### src/rtl/bcd_cascade_display_if.sv
// Bundle between the decade-counter consumer and its environment.
//   units    : BCD units digit from the upstream decade counter
//   ten_in   : carry pulse from the decade counter
//   clear    : synchronous clear of the upper digits and overflow
//   hold     : freeze the displayed snapshot
//   digits   : registered {thousands,hundreds,tens,units} snapshot
//   overflow : sticky 9999->0000 wrap flag
//   an       : active-low anode enables, one-hot-low
//   seg      : active-low segments {g,f,e,d,c,b,a}
interface bcd_cascade_display_if;
   logic [3:0]  units;
   logic        ten_in;
   logic        clear;
   logic        hold;
   logic [15:0] digits;
   logic        overflow;
   logic [3:0]  an;
   logic [6:0]  seg;

   modport master (
      output units, ten_in, clear, hold,
      input  digits, overflow, an, seg
   );

   modport slave (
      input  units, ten_in, clear, hold,
      output digits, overflow, an, seg
   );
endinterface

### src/rtl/bcd_cascade_display.sv
// Extends an upstream decade counter to four BCD digits and drives a
// 4-digit common-anode seven-segment display with multiplexed scan.
//   i_clk   : system clock, all state on the rising edge
//   i_rst_n : asynchronous active-low reset
//   bus     : bcd_cascade_display_if slave (units/ten_in/clear/hold in,
//             digits/overflow/an/seg out)
module bcd_cascade_display #(
   parameter int unsigned REFRESH_DIV = 50000,
   parameter bit          BLANK_LZ    = 1'b1
) (
   input  logic                   i_clk,
   input  logic                   i_rst_n,
   bcd_cascade_display_if.slave   bus
);

   localparam int unsigned CntW = (REFRESH_DIV > 1) ? $clog2(REFRESH_DIV) : 1;
   localparam logic [CntW-1:0] CntLast = CntW'(REFRESH_DIV - 1);

   logic            r_ten_q;
   logic [3:0]      r_tens;
   logic [3:0]      r_hund;
   logic [3:0]      r_thou;
   logic            r_overflow;
   logic [15:0]     r_digits;
   logic [CntW-1:0] r_refresh;
   logic [1:0]      r_idx;
   logic [3:0]      r_an;
   logic [6:0]      r_seg;

   logic            w_inc;
   logic [3:0]      w_tens_d;
   logic [3:0]      w_hund_d;
   logic [3:0]      w_thou_d;
   logic            w_ovf_d;
   logic [1:0]      w_idx_nxt;
   logic [3:0]      w_sel;
   logic            w_blank;
   logic [6:0]      w_seg_nxt;

   function automatic logic [6:0] f_decode(input logic [3:0] d);
      logic [6:0] s;
      case (d)
         4'd0:    s = 7'b1000000;
         4'd1:    s = 7'b1111001;
         4'd2:    s = 7'b0100100;
         4'd3:    s = 7'b0110000;
         4'd4:    s = 7'b0011001;
         4'd5:    s = 7'b0010010;
         4'd6:    s = 7'b0000010;
         4'd7:    s = 7'b1111000;
         4'd8:    s = 7'b0000000;
         4'd9:    s = 7'b0010000;
         default: s = 7'b0111111; // dash for non-BCD units
      endcase
      return s;
   endfunction

   // Rising edge of the carry: a held level counts once.
   assign w_inc = bus.ten_in & ~r_ten_q;

   // BCD ripple; clear wins over a coincident increment.
   always_comb begin
      w_tens_d = r_tens;
      w_hund_d = r_hund;
      w_thou_d = r_thou;
      w_ovf_d  = r_overflow;
      if (bus.clear) begin
         w_tens_d = 4'd0;
         w_hund_d = 4'd0;
         w_thou_d = 4'd0;
         w_ovf_d  = 1'b0;
      end else if (w_inc) begin
         if (r_tens == 4'd9) begin
            w_tens_d = 4'd0;
            if (r_hund == 4'd9) begin
               w_hund_d = 4'd0;
               if (r_thou == 4'd9) begin
                  w_thou_d = 4'd0;
                  w_ovf_d  = 1'b1;
               end else begin
                  w_thou_d = r_thou + 4'd1;
               end
            end else begin
               w_hund_d = r_hund + 4'd1;
            end
         end else begin
            w_tens_d = r_tens + 4'd1;
         end
      end
   end

   // Segment pattern for the digit the scan moves to next; always taken
   // from the registered snapshot so hold freezes the display too.
   always_comb begin
      w_idx_nxt = r_idx + 2'd1;
      w_sel     = 4'd0;
      w_blank   = 1'b0;
      case (w_idx_nxt)
         2'd0: begin
            w_sel   = r_digits[3:0];
            w_blank = 1'b0;
         end
         2'd1: begin
            w_sel   = r_digits[7:4];
            w_blank = BLANK_LZ && (r_digits[15:4] == 12'd0);
         end
         2'd2: begin
            w_sel   = r_digits[11:8];
            w_blank = BLANK_LZ && (r_digits[15:8] == 8'd0);
         end
         default: begin
            w_sel   = r_digits[15:12];
            w_blank = BLANK_LZ && (r_digits[15:12] == 4'd0);
         end
      endcase
      w_seg_nxt = w_blank ? 7'b1111111 : f_decode(w_sel);
   end

   always_ff @(posedge i_clk or negedge i_rst_n) begin
      if (!i_rst_n) begin
         r_ten_q    <= 1'b0;
         r_tens     <= 4'd0;
         r_hund     <= 4'd0;
         r_thou     <= 4'd0;
         r_overflow <= 1'b0;
         r_digits   <= 16'h0000;
         r_refresh  <= '0;
         r_idx      <= 2'd0;
         r_an       <= 4'b1111;
         r_seg      <= 7'b1111111;
      end else begin
         r_ten_q    <= bus.ten_in;
         r_tens     <= w_tens_d;
         r_hund     <= w_hund_d;
         r_thou     <= w_thou_d;
         r_overflow <= w_ovf_d;
         if (!bus.hold) begin
            r_digits <= {r_thou, r_hund, r_tens, bus.units};
         end
         if (r_refresh == CntLast) begin
            r_refresh <= '0;
            r_idx     <= w_idx_nxt;
            r_an      <= ~(4'b0001 << w_idx_nxt);
            r_seg     <= w_seg_nxt;
         end else begin
            r_refresh <= r_refresh + CntW'(1);
         end
      end
   end

   assign bus.digits   = r_digits;
   assign bus.overflow = r_overflow;
   assign bus.an       = r_an;
   assign bus.seg      = r_seg;

endmodule

### src/flat_wrapper.sv
// flat-port wrapper written by rule: the top's interface ports become plain ports
module bcd_cascade_display_flat 
#(
   parameter int unsigned REFRESH_DIV = 50000,
   parameter bit          BLANK_LZ    = 1'b1
)
  (i_clk, i_rst_n, bus_units, bus_ten_in, bus_clear, bus_hold, bus_digits, bus_overflow, bus_an, bus_seg);
  bcd_cascade_display_if bus_i ();
  input  logic i_clk;
  input  logic i_rst_n;
  input wire logic [$bits(bus_i.units)-1:0] bus_units;
  input wire logic [$bits(bus_i.ten_in)-1:0] bus_ten_in;
  input wire logic [$bits(bus_i.clear)-1:0] bus_clear;
  input wire logic [$bits(bus_i.hold)-1:0] bus_hold;
  output wire logic [$bits(bus_i.digits)-1:0] bus_digits;
  output wire logic [$bits(bus_i.overflow)-1:0] bus_overflow;
  output wire logic [$bits(bus_i.an)-1:0] bus_an;
  output wire logic [$bits(bus_i.seg)-1:0] bus_seg;
  assign bus_i.units = bus_units;
  assign bus_i.ten_in = bus_ten_in;
  assign bus_i.clear = bus_clear;
  assign bus_i.hold = bus_hold;
  assign bus_digits = bus_i.digits;
  assign bus_overflow = bus_i.overflow;
  assign bus_an = bus_i.an;
  assign bus_seg = bus_i.seg;
  bcd_cascade_display #(.REFRESH_DIV(REFRESH_DIV), .BLANK_LZ(BLANK_LZ)) u_core (.i_clk(i_clk), .i_rst_n(i_rst_n), .bus(bus_i));
endmodule
### config.mk
export PLATFORM = ihp-sg13g2
export DESIGN_NAME = bcd_cascade_display_flat
export DESIGN_NICKNAME = d
export VERILOG_FILES = /design/src/rtl/bcd_cascade_display_if.sv /design/src/rtl/bcd_cascade_display.sv /design/src/flat_wrapper.sv
export SDC_FILE = /design/constraint.sdc
export NUM_CORES = 1
export LEC_CHECK = 0
export BUFFER_PORTS_ARGS = -buffer_cell sg13g2_buf_2
export CAP_MARGIN = 10
export CORE_ASPECT_RATIO = 1.2
export CORE_MARGIN = 22
export CORE_UTILIZATION = 57
export CTS_CLUSTER_SIZE = 5
export DETAILED_ROUTE_END_ITERATION = 6
export GPL_TIMING_DRIVEN = 0
export PLACE_DENSITY = 0.81
export SYNTH_ARGS = -nofsm -noshare
export SYNTH_HDL_FRONTEND = slang
export SYNTH_SLANG_ARGS = --single-unit
### constraint.sdc
create_clock -name i_clk -period 1.5 [get_ports i_clk]
set_clock_uncertainty 0.2 [all_clocks]
set_input_delay 0.225 -clock i_clk [delete_from_list [all_inputs] [get_ports i_clk]]
set_output_delay 0.225 -clock i_clk [all_outputs]
set_load 0.02 [all_outputs]
==> results of run 1 <==
==> where the power goes <==
part / switching [mW] / internal, mW
clock network: 0.436 / 0.811
logic: 0.0722 / 0.0575
registers: 0.0106 / 2.14
==> how the worst max path moves through the flow <==
| stage | cells after the start | startpoint | slack [ps] | to |
|---|---|---|---|---|
| finish | 8 | bus_ten_in | 30 | u_core.bus.overflow |
| global route | 8 | u_core.r_refresh[5] | 0.7 | u_core.bus.seg[3] |
| CTS | 7 | u_core.r_refresh[0] | -0.2 | u_core.bus.an[2] |
| detailed placement | 7 | u_core.r_refresh[0] | -40 | u_core.bus.an[2] |
| global placement | 5 | u_core.r_refresh[0] | 40 | u_core.r_refresh[15] |
| floorplan | 5 | u_core.r_refresh[0] | 170 | u_core.r_refresh[15] |
==> cell usage after synthesis <==
| master | instances |
|---|---|
| dfrbpq_1 | 59 |
| nand2_1 | 30 |
| o21ai_1 | 27 |
| inv_1 | 24 |
| nor2_1 | 18 |
| a21oi_1 | 12 |
| xnor2_1 | 12 |
| xor2_1 | 11 |
| mux2_1 | 9 |
| nand3_1 | 8 |
| nand4_1 | 8 |
| nor3_1 | 8 |
| buf_1 | 6 |
| nor4_1 | 6 |
| and2_1 | 4 |
| buf_2 | 4 |
| mux4_1 | 4 |
| nand2b_1 | 4 |
| nor2b_1 | 4 |
| or2_1 | 4 |
| or4_1 | 4 |
| and3_1 | 3 |
| a21o_1 | 2 |
| buf_8 | 1 |
| nand3b_1 | 1 |
| nor2_2 | 1 |
| nor4_2 | 1 |
| or3_1 | 1 |
==> per-layer routing <==
metal,share of wire,track usage
Metal3,0.39,0.0943
Metal2,0.58,0.182
Metal5,0.00033,0
Metal4,0.031,0.00123
==> kinds of logic (layout without fill, tap and decap cells) <==
kind of cell           count (synthesis)  in the layout  synth area share
AO/OA/AOI/OAI                         41             41            0.0744
XOR/XNOR                              23             23            0.0655
AND/OR/NAND/NOR                      105            105             0.185
flip-flops                            59             59             0.567
buffers and inverters                 35            128            0.0459
multiplexers                          13             13            0.0619
==> critical path, delay by kind of cell <==
kind                   cells  cell delay [ps]
buffers and inverters      3              550
and+or+nand+nor            4              640
AOI/OAI and AO/OA          1               80
==> sequential cells by signal, summed over array words and instances (netlist names) <==
register,count
u_core.bus.an,4
u_core.bus.digits,16
u_core.bus.overflow,1
u_core.bus.seg,7
u_core.r_hund,4
u_core.r_idx,2
u_core.r_refresh,16
u_core.r_ten_q,1
u_core.r_tens,4
u_core.r_thou,4
==> area by class of cell <==
cell class / instances / share of cell area
inverters: 24 / 0.0210
flip-flops and latches: 59 / 0.466
repair buffers: 71 / 0.106
clock buffers: 17 / 0.0631
multi-input cells: 182 / 0.322
clock inverters: 5 / 0.00438
plain buffers: 11 / 0.0169
==> placed cells by master (no fill, tap or decap), types with 2 or more instances in the layout <==
master and count:
dfrbpq_2 3, o21ai_1 27, xor2_1 11, buf_1 28, nor3_1 8, nor4_2 3, xnor2_1 12, mux2_1 9
mux4_1 4, nand2_1 30, dlygate4sd3_1 8, a21o_1 2, and2_1 4, or2_1 4, nor2b_1 4, nand2b_1 4
a21oi_1 12, dfrbpq_1 56, nor2_2 2, and3_1 3, buf_8 17, or4_1 4, nand4_1 8, nand3_1 8
buf_2 45, nor2_1 17, nor4_1 4, inv_1 29
==> timing repair <==
item / in CTS / in global routing
gates cloned: 0 / 0
hold buffers: 8 / 0
setup buffers: 2 / 9
pin swaps: 2 / 6
setup endpoints to repair: 11 / 15
hold endpoints to repair: 12 / 0
gates resized for setup: 4 / 7
==> reports/metrics.yaml, run 1 <==
cells_and_area:
  fin_area_mm2: 0.00621
  diodes: 0
  multi_input_area_mm2: 0.00200
  final_util: 0.708
  final_cells: 369
  fin_nets: 375
  nFillCells: 404
  areaGrowthSynthToFinish_pct: 21.8
  drive_gt1_frac: 0.192
  register_area_mm2: 0.00290
yosys:
  synth_top_area_frac: 0.567
  avgSynthCellArea_um2: 18.5
  synth.ff_latch_count: 59
  synth_area_leaders: "dfrbpq_1 (57%), o21ai_1 (4.8%), nand2_1 (4.3%)"
  seq_area_frac_synth: 0.567
  yosysTopAreaCell: "dfrbpq_1"
  synthesis.area_mm2: 0.00510
  syn_inst: 276
  ys_types: 28
  yosysWarningCount: 1
  synth_nets: 285
timing:
  worst_pin_slew_ps: 321
  grt_setup_unrepaired: "no"
  worst_hold_slack_ps: 86.9
  fin_ws_ps: 27.3
  setup_viol: 0
  finalSetupTns_ps: 0
  fmax_mhz: 679
  final_hold_viol_count: 0
  relSlewSlack: 0.872
  drv_fanout: 1
  finalCritPeriodShare: 0.982
  slew_viol_final: 0
  min_period_ps: 1470
floorplan:
  io_pins: 37
  fp.dieW_um: 130
  core_mm2: 0.00877
  fp.dieH_um: 148
  core.rowCount: 27
  taps: 0
  start_util: 0.581
  die_area_mm2: 0.0192
drt:
  wl_metal2_um: 5360
  wl_per_cell_um: 25.0
  postRouteAntennaNets: 0
  viasPerCell: 6.13
  drt_first_pass_iters: 4
  wirelength_um: 9230
  metal4_length_um: 288
  drt-initial-drc-count: 155
  via_count: 2261
  drc_errors: 0
  wl_metal3_um: 3570
placement:
  dp_slack_ps: -36.9
  placed_cell_area_mm2: 0.00554
  portBuffers: 35
  dp_cells: 328
  gp_congestion: 0.512
  hpwl_um: 6460
hold_path:
  hold_start: "u_core.r_refresh[0]"
  min_delay_worst_endpoint: "u_core.r_refresh[0]"
  hold_class: "reg -> reg"
  min_delay_path_depth: 1
global_routing:
  antenna_found_initial: 0
  grt_usage: 0.0664
  grt_overflow: 0
  grt_pass1_vias: 2193
  grt_pass1_wl_um: 14100
  grt_max_degree: 17
status:
  violations: "max-fanout violations"
  status: "complete, but fails checks"
worst_setup_path:
  critPathMaxStageDelay_ps: 350
  critPathCaptureType: "flip-flop"
  critPathRequiredTime_ps: 1500
  r2r_slack_ps: 60
  start_kind: "input port"
  r2r_start: "u_core.r_tens[3]"
  path_cells: "dlygate4sd3_1, buf_2, nand2b_1, or4_1, buf_2, or2_1, or4_1, a21oi_1"
  critPathMaxFanout: 7
  crit_arrival_ps: 1480
  r2r-end: "u_core.bus.overflow"
  critPathKind: "in -> reg"
  worst_path_max_delay_cell: "dlygate4sd3_1"
  r2r_cells: 6
clock_network:
  clockBufferDepth: 2
  clk_pin_slew_worst_paths_ps: 30
  clock_tree.root_cell: "buf_4"
  ctsHtreeMaxLevel: 4
  numCtsBuffers: 17
  clock-sinks: 59
  cts_tree: "built"
  insertion_delay_ps: 330
power:
  vdd_drop_max_v: 0.00274
  powerDensity_mw_per_mm2: 568
  p_leak_nw: 200
  power_mw: 3.53
run:
  drv_cap: 0
Note: power is estimated with default switching activity, not from simulation.
==> run 2: changes to the inputs <==
Settings changed: MAX_ROUTING_LAYER set to Metal4.
==> run 2 against run 1 <==
Effect of this change:
- largest power group unchanged
- clock-buffer cell count is the same
- combinational power is essentially flat
- sequential power is essentially flat
- critical path depth is the same
- routed wire length grew 0.22%
- the run still ends with max-fanout violations unresolved
==> reports/metrics.yaml, run 2 (synthesized netlist as in run 1, its figures left out) <==
global_routing:
  grtUsagemetal2: 0.187  # was 0.182
  grt_usage: 0.0929  # was 0.0664
  grt_pass1_wl_um: 14200  # was 14,100 µm
  antenna_found_initial: 0  # unchanged
  grt_use_metal3: 0.0912  # was 0.0943
  grt_overflow: 0  # unchanged
  grt_pass1_vias: 2209  # was 2,193
  grt_max_degree: 17  # unchanged
  globalRoute.busiestLayer: "Metal2"  # unchanged
  use_metal4: 0.00123  # unchanged
run:
  drv_cap: 0  # unchanged
worst_setup_path:
  critPathRequiredTime_ps: 1500  # about the same
  cp-startpoint: "bus_ten_in"  # unchanged
  crit_arrival_ps: 1480  # about the same
  critPathKind: "in -> reg"  # unchanged
  critPathCaptureType: "flip-flop"  # unchanged
  r2r_start: "u_core.r_tens[0]"  # was u_core.r_tens[3]
  critPathMaxFanout: 7  # unchanged
  start_kind: "input port"  # unchanged
timing:
  worst_pin_slew_ps: 319  # was 321 ps
  finalSetupTns_ps: 0  # unchanged
  final_hold_viol_count: 0  # unchanged
  fin_ws_ps: 28.0  # was 27.3 ps
  relSlewSlack: 0.873  # was 0.872
  drv_fanout: 1  # unchanged
  slew_viol_final: 0  # unchanged
  finalCritPeriodShare: 0.981  # was 0.982
  fmax_mhz: 679  # about the same
  min_period_ps: 1470  # about the same
  grt_setup_unrepaired: "no"  # unchanged
  setup_viol: 0  # unchanged
placement:
  gp_congestion: 0.633  # was 0.512
  dp_cells: 328  # unchanged
  hpwl_um: 6460  # unchanged
  dp_slack_ps: -36.9  # unchanged
  portBuffers: 35  # unchanged
drt:
  postRouteAntennaNets: 0  # unchanged
  drt_first_pass_iters: 4  # unchanged
  viasPerCell: 6.21  # was 6.13
  drc_errors: 0  # unchanged
  wl_per_cell_um: 25.0  # about the same
  wirelength_um: 9250  # was 9230 µm
  metal4_length_um: 318  # was 288 µm
  wl_metal3_um: 3540  # was 3570 µm
  wl_metal2_um: 5390  # was 5360 µm
  drt-initial-drc-count: 192  # was 155
  via_count: 2299  # was 2,261
floorplan:
  core.rowCount: 27  # unchanged
  die_area_mm2: 0.0192  # unchanged
  fp.dieH_um: 148  # unchanged
  core_mm2: 0.00877  # unchanged
  start_util: 0.581  # unchanged
  taps: 0  # unchanged
  fp.dieW_um: 130  # unchanged
  io_pins: 37  # unchanged
hold_path:
  hold_start: "u_core.bus.overflow"  # was u_core.r_refresh[0]
  hold_class: "reg -> reg"  # unchanged
cells_and_area:
  fin_nets: 376  # was 375
  multi_input_area_mm2: 0.00200  # unchanged
  areaGrowthSynthToFinish_pct: 21.9  # was 21.8%
  nFillCells: 406  # was 404
  register_area_mm2: 0.00289  # was 0.00290 mm²
  drive_gt1_frac: 0.189  # was 0.192
  layout_common_cells: "dfrbpq_1 (57), buf_2 (45), nand2_1 (30), inv_1 (29), buf_1 (29)"  # was dfrbpq_1 (56), buf_2 (45), nand2_1 (30), inv_1 (29), buf_1 (28)
  final_cells: 370  # was 369
  diodes: 0  # unchanged
  layout_commonest_cell: "dfrbpq_1"  # unchanged
  final_util: 0.709  # was 0.708
power:
  p_sw_uw: 519  # about the same
  power.share.clock: 0.354  # about the same
  power_mw: 3.53  # about the same
  pwr-share-seq: 0.609  # about the same
  vdd_drop_max_v: 0.00274  # about the same
  p_leak_nw: 199  # was 200 nW
  combPwrFrac: 0.037  # about the same
  powerDensity_mw_per_mm2: 567  # was 568 mW/mm²
  p_int_mw: 3.01  # about the same
  swShare: 0.147  # about the same
clock_network:
  ctsHtreeMaxLevel: 4  # unchanged
  insertion_delay_ps: 330  # about the same
  clk_pin_slew_worst_paths_ps: 30  # about the same
  clock_tree.root_cell: "buf_4"  # unchanged
  clockBufferDepth: 2  # unchanged
  cts_tree: "built"  # unchanged
  clock-sinks: 59  # unchanged
  numCtsBuffers: 17  # unchanged
status:
  violations: "max-fanout violations"  # unchanged
  status: "complete, but fails checks"  # unchanged
## run 2: repair_timing
| action | in CTS | in global routing |
|---|---|---|
| setup endpoints to repair | 11 | 16 |
| cloned | 0 | 0 |
| pin swaps | 2 | 6 |
| hold buffers | 8 | 0 |
| setup buffers | 2 | 10 |
| hold endpoints to repair | 12 | 0 |
| gates resized for setup | 4 | 6 |
## run 2: cell type report
type,instances,share of cell area
clock inverter,5,0.00438
timing repair buffer,72,0.107
sequential,59,0.466
inverter,24,0.0210
multi-input combinational,182,0.322
buffer,11,0.0169
clock buffer,17,0.0630
## run 2: layer usage
metal | part of all wire | up-vias
Metal5 | 0 | -
Metal4 | 0.034 | 0
Metal3 | 0.38 | 76
Metal2 | 0.58 | 1044
Metal1 | - | 1179
## run 2: final timing paths
kind	endpoint	slack, ps	depth (start not counted)
min in group asynchronous	u_core.r_refresh[13]	190	3
max in group asynchronous	u_core.bus.an[0]	500	4
setup reg to reg	u_core.bus.overflow	40	6
setup / recovery	u_core.bus.overflow	30	8
hold / removal	u_core.bus.overflow	90	2
hold reg to reg	u_core.bus.overflow	90	2
## run 2: power groups by stage
stage                     registers [mW]  logic (mW)  clock network, mW
after global placement              2.17      0.0996                  0
final                               2.15       0.130               1.25
after detailed placement            2.17       0.112                  0
after global routing                2.15       0.140               1.34
after floorplan                     2.17      0.0474                  0
after CTS                           2.15       0.126               1.27
## run 2: through the flow
step	instance area, µm²	hold slack, ps
floorplan	5100	57.2
global placement	5420	71.7
detailed placement	5540	82.6
CTS	6130	91.0
global route	6220	108
finish	6220	87.1
## run 2: critical path, cell delays in order
cell and delay [ps]:
dlygate4sd3_1 350, buf_2 80, nand2b_1 110, or4_1 200, buf_2 120, or2_1 150
or4_1 180, a21oi_1 80
==> run 3: changes to the inputs <==
Settings changed: CORE_ASPECT_RATIO 1.2 to 2.
==> run 3 against run 2 <==
Effect of this change:
- the run still ends with max-fanout violations unresolved
- critical path depth unchanged
- flip-flop and latch count unchanged
- global-route usage increased by 0.35 points
- critical endpoint unchanged
- largest cell class unchanged
- largest power group unchanged
- highest routed layer unchanged
==> reports/metrics.yaml, run 3 (synthesized netlist as in run 1, its figures left out) <==
floorplan:
  fp.dieW_um: 111  # was 130 µm
  core.rowCount: 35  # was 27
  fp.dieH_um: 178  # was 148 µm
  die_area_mm2: 0.0197  # was 0.0192 mm²
  taps: 0  # unchanged
  start_util: 0.578  # was 0.581
  core_mm2: 0.00883  # was 0.00877 mm²
  io_pins: 37  # unchanged
global_routing:
  grt_pass1_vias: 2188  # was 2,209
  antenna_found_initial: 0  # unchanged
  grt_overflow: 0  # unchanged
  grt_usage: 0.0964  # was 0.0929
  grt_pass1_wl_um: 14200  # about the same
  grt_max_degree: 17  # unchanged
clock_network:
  insertion_delay_ps: 330  # about the same
  numCtsBuffers: 17  # unchanged
  clockBufferDepth: 2  # unchanged
  clock-sinks: 59  # unchanged
  clock_tree.root_cell: "buf_4"  # unchanged
  ctsHtreeMaxLevel: 4  # unchanged
  cts_tree: "built"  # unchanged
  clk_pin_slew_worst_paths_ps: 30  # about the same
status:
  violations: "max-fanout violations"  # unchanged
  status: "complete, but fails checks"  # unchanged
drt:
  drt-initial-drc-count: 139  # was 192
  postRouteAntennaNets: 0  # unchanged
  drt_first_pass_iters: 4  # unchanged
  via_count: 2232  # was 2,299
  wirelength_um: 9090  # was 9250 µm
  drc_errors: 0  # unchanged
  wl_per_cell_um: 24.5  # was 25.0 µm
  viasPerCell: 6.02  # was 6.21
worst_setup_path:
  start_kind: "input port"  # unchanged
  critPathRequiredTime_ps: 1510  # was 1500 ps
  critPathMaxFanout: 7  # unchanged
  critPathKind: "in -> reg"  # unchanged
  crit_arrival_ps: 1470  # was 1480 ps
  critPathCaptureType: "flip-flop"  # unchanged
power:
  vdd_drop_max_v: 0.00349  # was 0.00274 V
  p_leak_nw: 200  # was 199 nW
  powerDensity_mw_per_mm2: 567  # about the same
placement:
  hpwl_um: 6720  # was 6460 µm
  gp_congestion: 0.653  # was 0.633
  dp_slack_ps: -62.3  # was -36.9 ps
  placed_cell_area_mm2: 0.00554  # unchanged
  portBuffers: 35  # unchanged
timing:
  worst_pin_slew_ps: 334  # was 319 ps
  relSlewSlack: 0.867  # was 0.873
  setup_viol: 0  # unchanged
  slew_viol_final: 0  # unchanged
  fmax_mhz: 685  # was 679 MHz
  final_hold_viol_count: 0  # unchanged
  fin_ws_ps: 39.9  # was 28.0 ps
  drv_fanout: 1  # unchanged
  min_period_ps: 1460  # was 1470 ps
  finalCritPeriodShare: 0.973  # was 0.981
cells_and_area:
  fin_area_mm2: 0.00623  # was 0.00622 mm²
  areaGrowthSynthToFinish_pct: 22.2  # was 21.9%
  fin_nets: 377  # was 376
  layout_commonest_cell: "dfrbpq_1"  # unchanged
  register_area_mm2: 0.00289  # about the same
  final_util: 0.706  # was 0.709
  diodes: 0  # unchanged
  layout_common_cells: "dfrbpq_1 (58), buf_2 (43), buf_1 (31), inv_1 (29), nand2_1 (29)"  # was dfrbpq_1 (57), buf_2 (45), nand2_1 (30), inv_1 (29), buf_1 (29)
  nFillCells: 415  # was 406
  multi_input_area_mm2: 0.00200  # about the same
  drive_gt1_frac: 0.183  # was 0.189
run:
  drv_cap: 0  # unchanged
hold_path:
  hold_class: "reg -> reg"  # unchanged
run 3: changes by cell type in the layout (fill, tap and decap cells not counted), sizes merged:
| cell | change |
|---|---|
| dlygate4sd3 | +1 |
run 3: through the flow:
step           hold slack (ps)  power [mW]  setup TNS, ps  instances
5_1_grt                   95.2        3.63          -5.72        371
3_3_place_gp              70.7        2.27              0        311
2_1_floorplan             57.2        2.22              0        276
4_1_cts                   2.33        3.55              0        365
3_5_place_dp              75.3        2.28           -334        328
6_report                  80.3        3.53              0        371
run 3: critical path, cell delays in order:
cell and delay [ps]:
dlygate4sd3_1 340, buf_2 80, nand2b_1 110, or4_1 180, buf_2 110, or2_1 150, or4_1 170, a21oi_1 80
run 3: area by class of cell:
type                       count  area share
buffer                        11      0.0169
clock buffer                  17      0.0629
clock inverter                 5     0.00437
inverter                      24      0.0210
multi-input combinational    182       0.321
sequential                    59       0.464
timing repair buffer          73       0.109
run 3: worst paths after layout:
check | slack, ps | startpoint | to | cells after the start
worst max-delay path | 40 | bus_ten_in | u_core.bus.overflow | 8
worst min-delay path | 80 | u_core.bus.seg[3] | u_core.bus.seg[3] | 2
worst max register to register | 50 | u_core.r_refresh[4] | u_core.bus.an[2] | 8
worst min register to register | 80 | u_core.bus.seg[3] | u_core.bus.seg[3] | 2
max in group asynchronous | 170 | i_rst_n | u_core.r_tens[1] | 5
min in group asynchronous | 370 | i_rst_n | u_core.r_hund[0] | 3
run 3: timing repair:
action / CTS / global route
resized for setup: 3 / 6
setup buffers: 7 / 5
hold buffers: 8 / 1
pin swaps: 3 / 4
endpoints found under the setup margin: 8 / 12
hold endpoints to repair: 14 / 2
run 3: metal layers:
metal | global-route usage | vias to the layer above | wire (µm)
Metal5 | - | - | 0
Metal4 | 0 | 0 | 266
Metal3 | 0.0852 | 55 | 3310
Metal2 | 0.208 | 999 | 5510
Metal1 | - | 1178 | -
run 3: where the power goes:
group	internal (mW)	switching, mW
logic	0.0586	0.0718
registers	2.14	0.0114
clock network	0.811	0.445
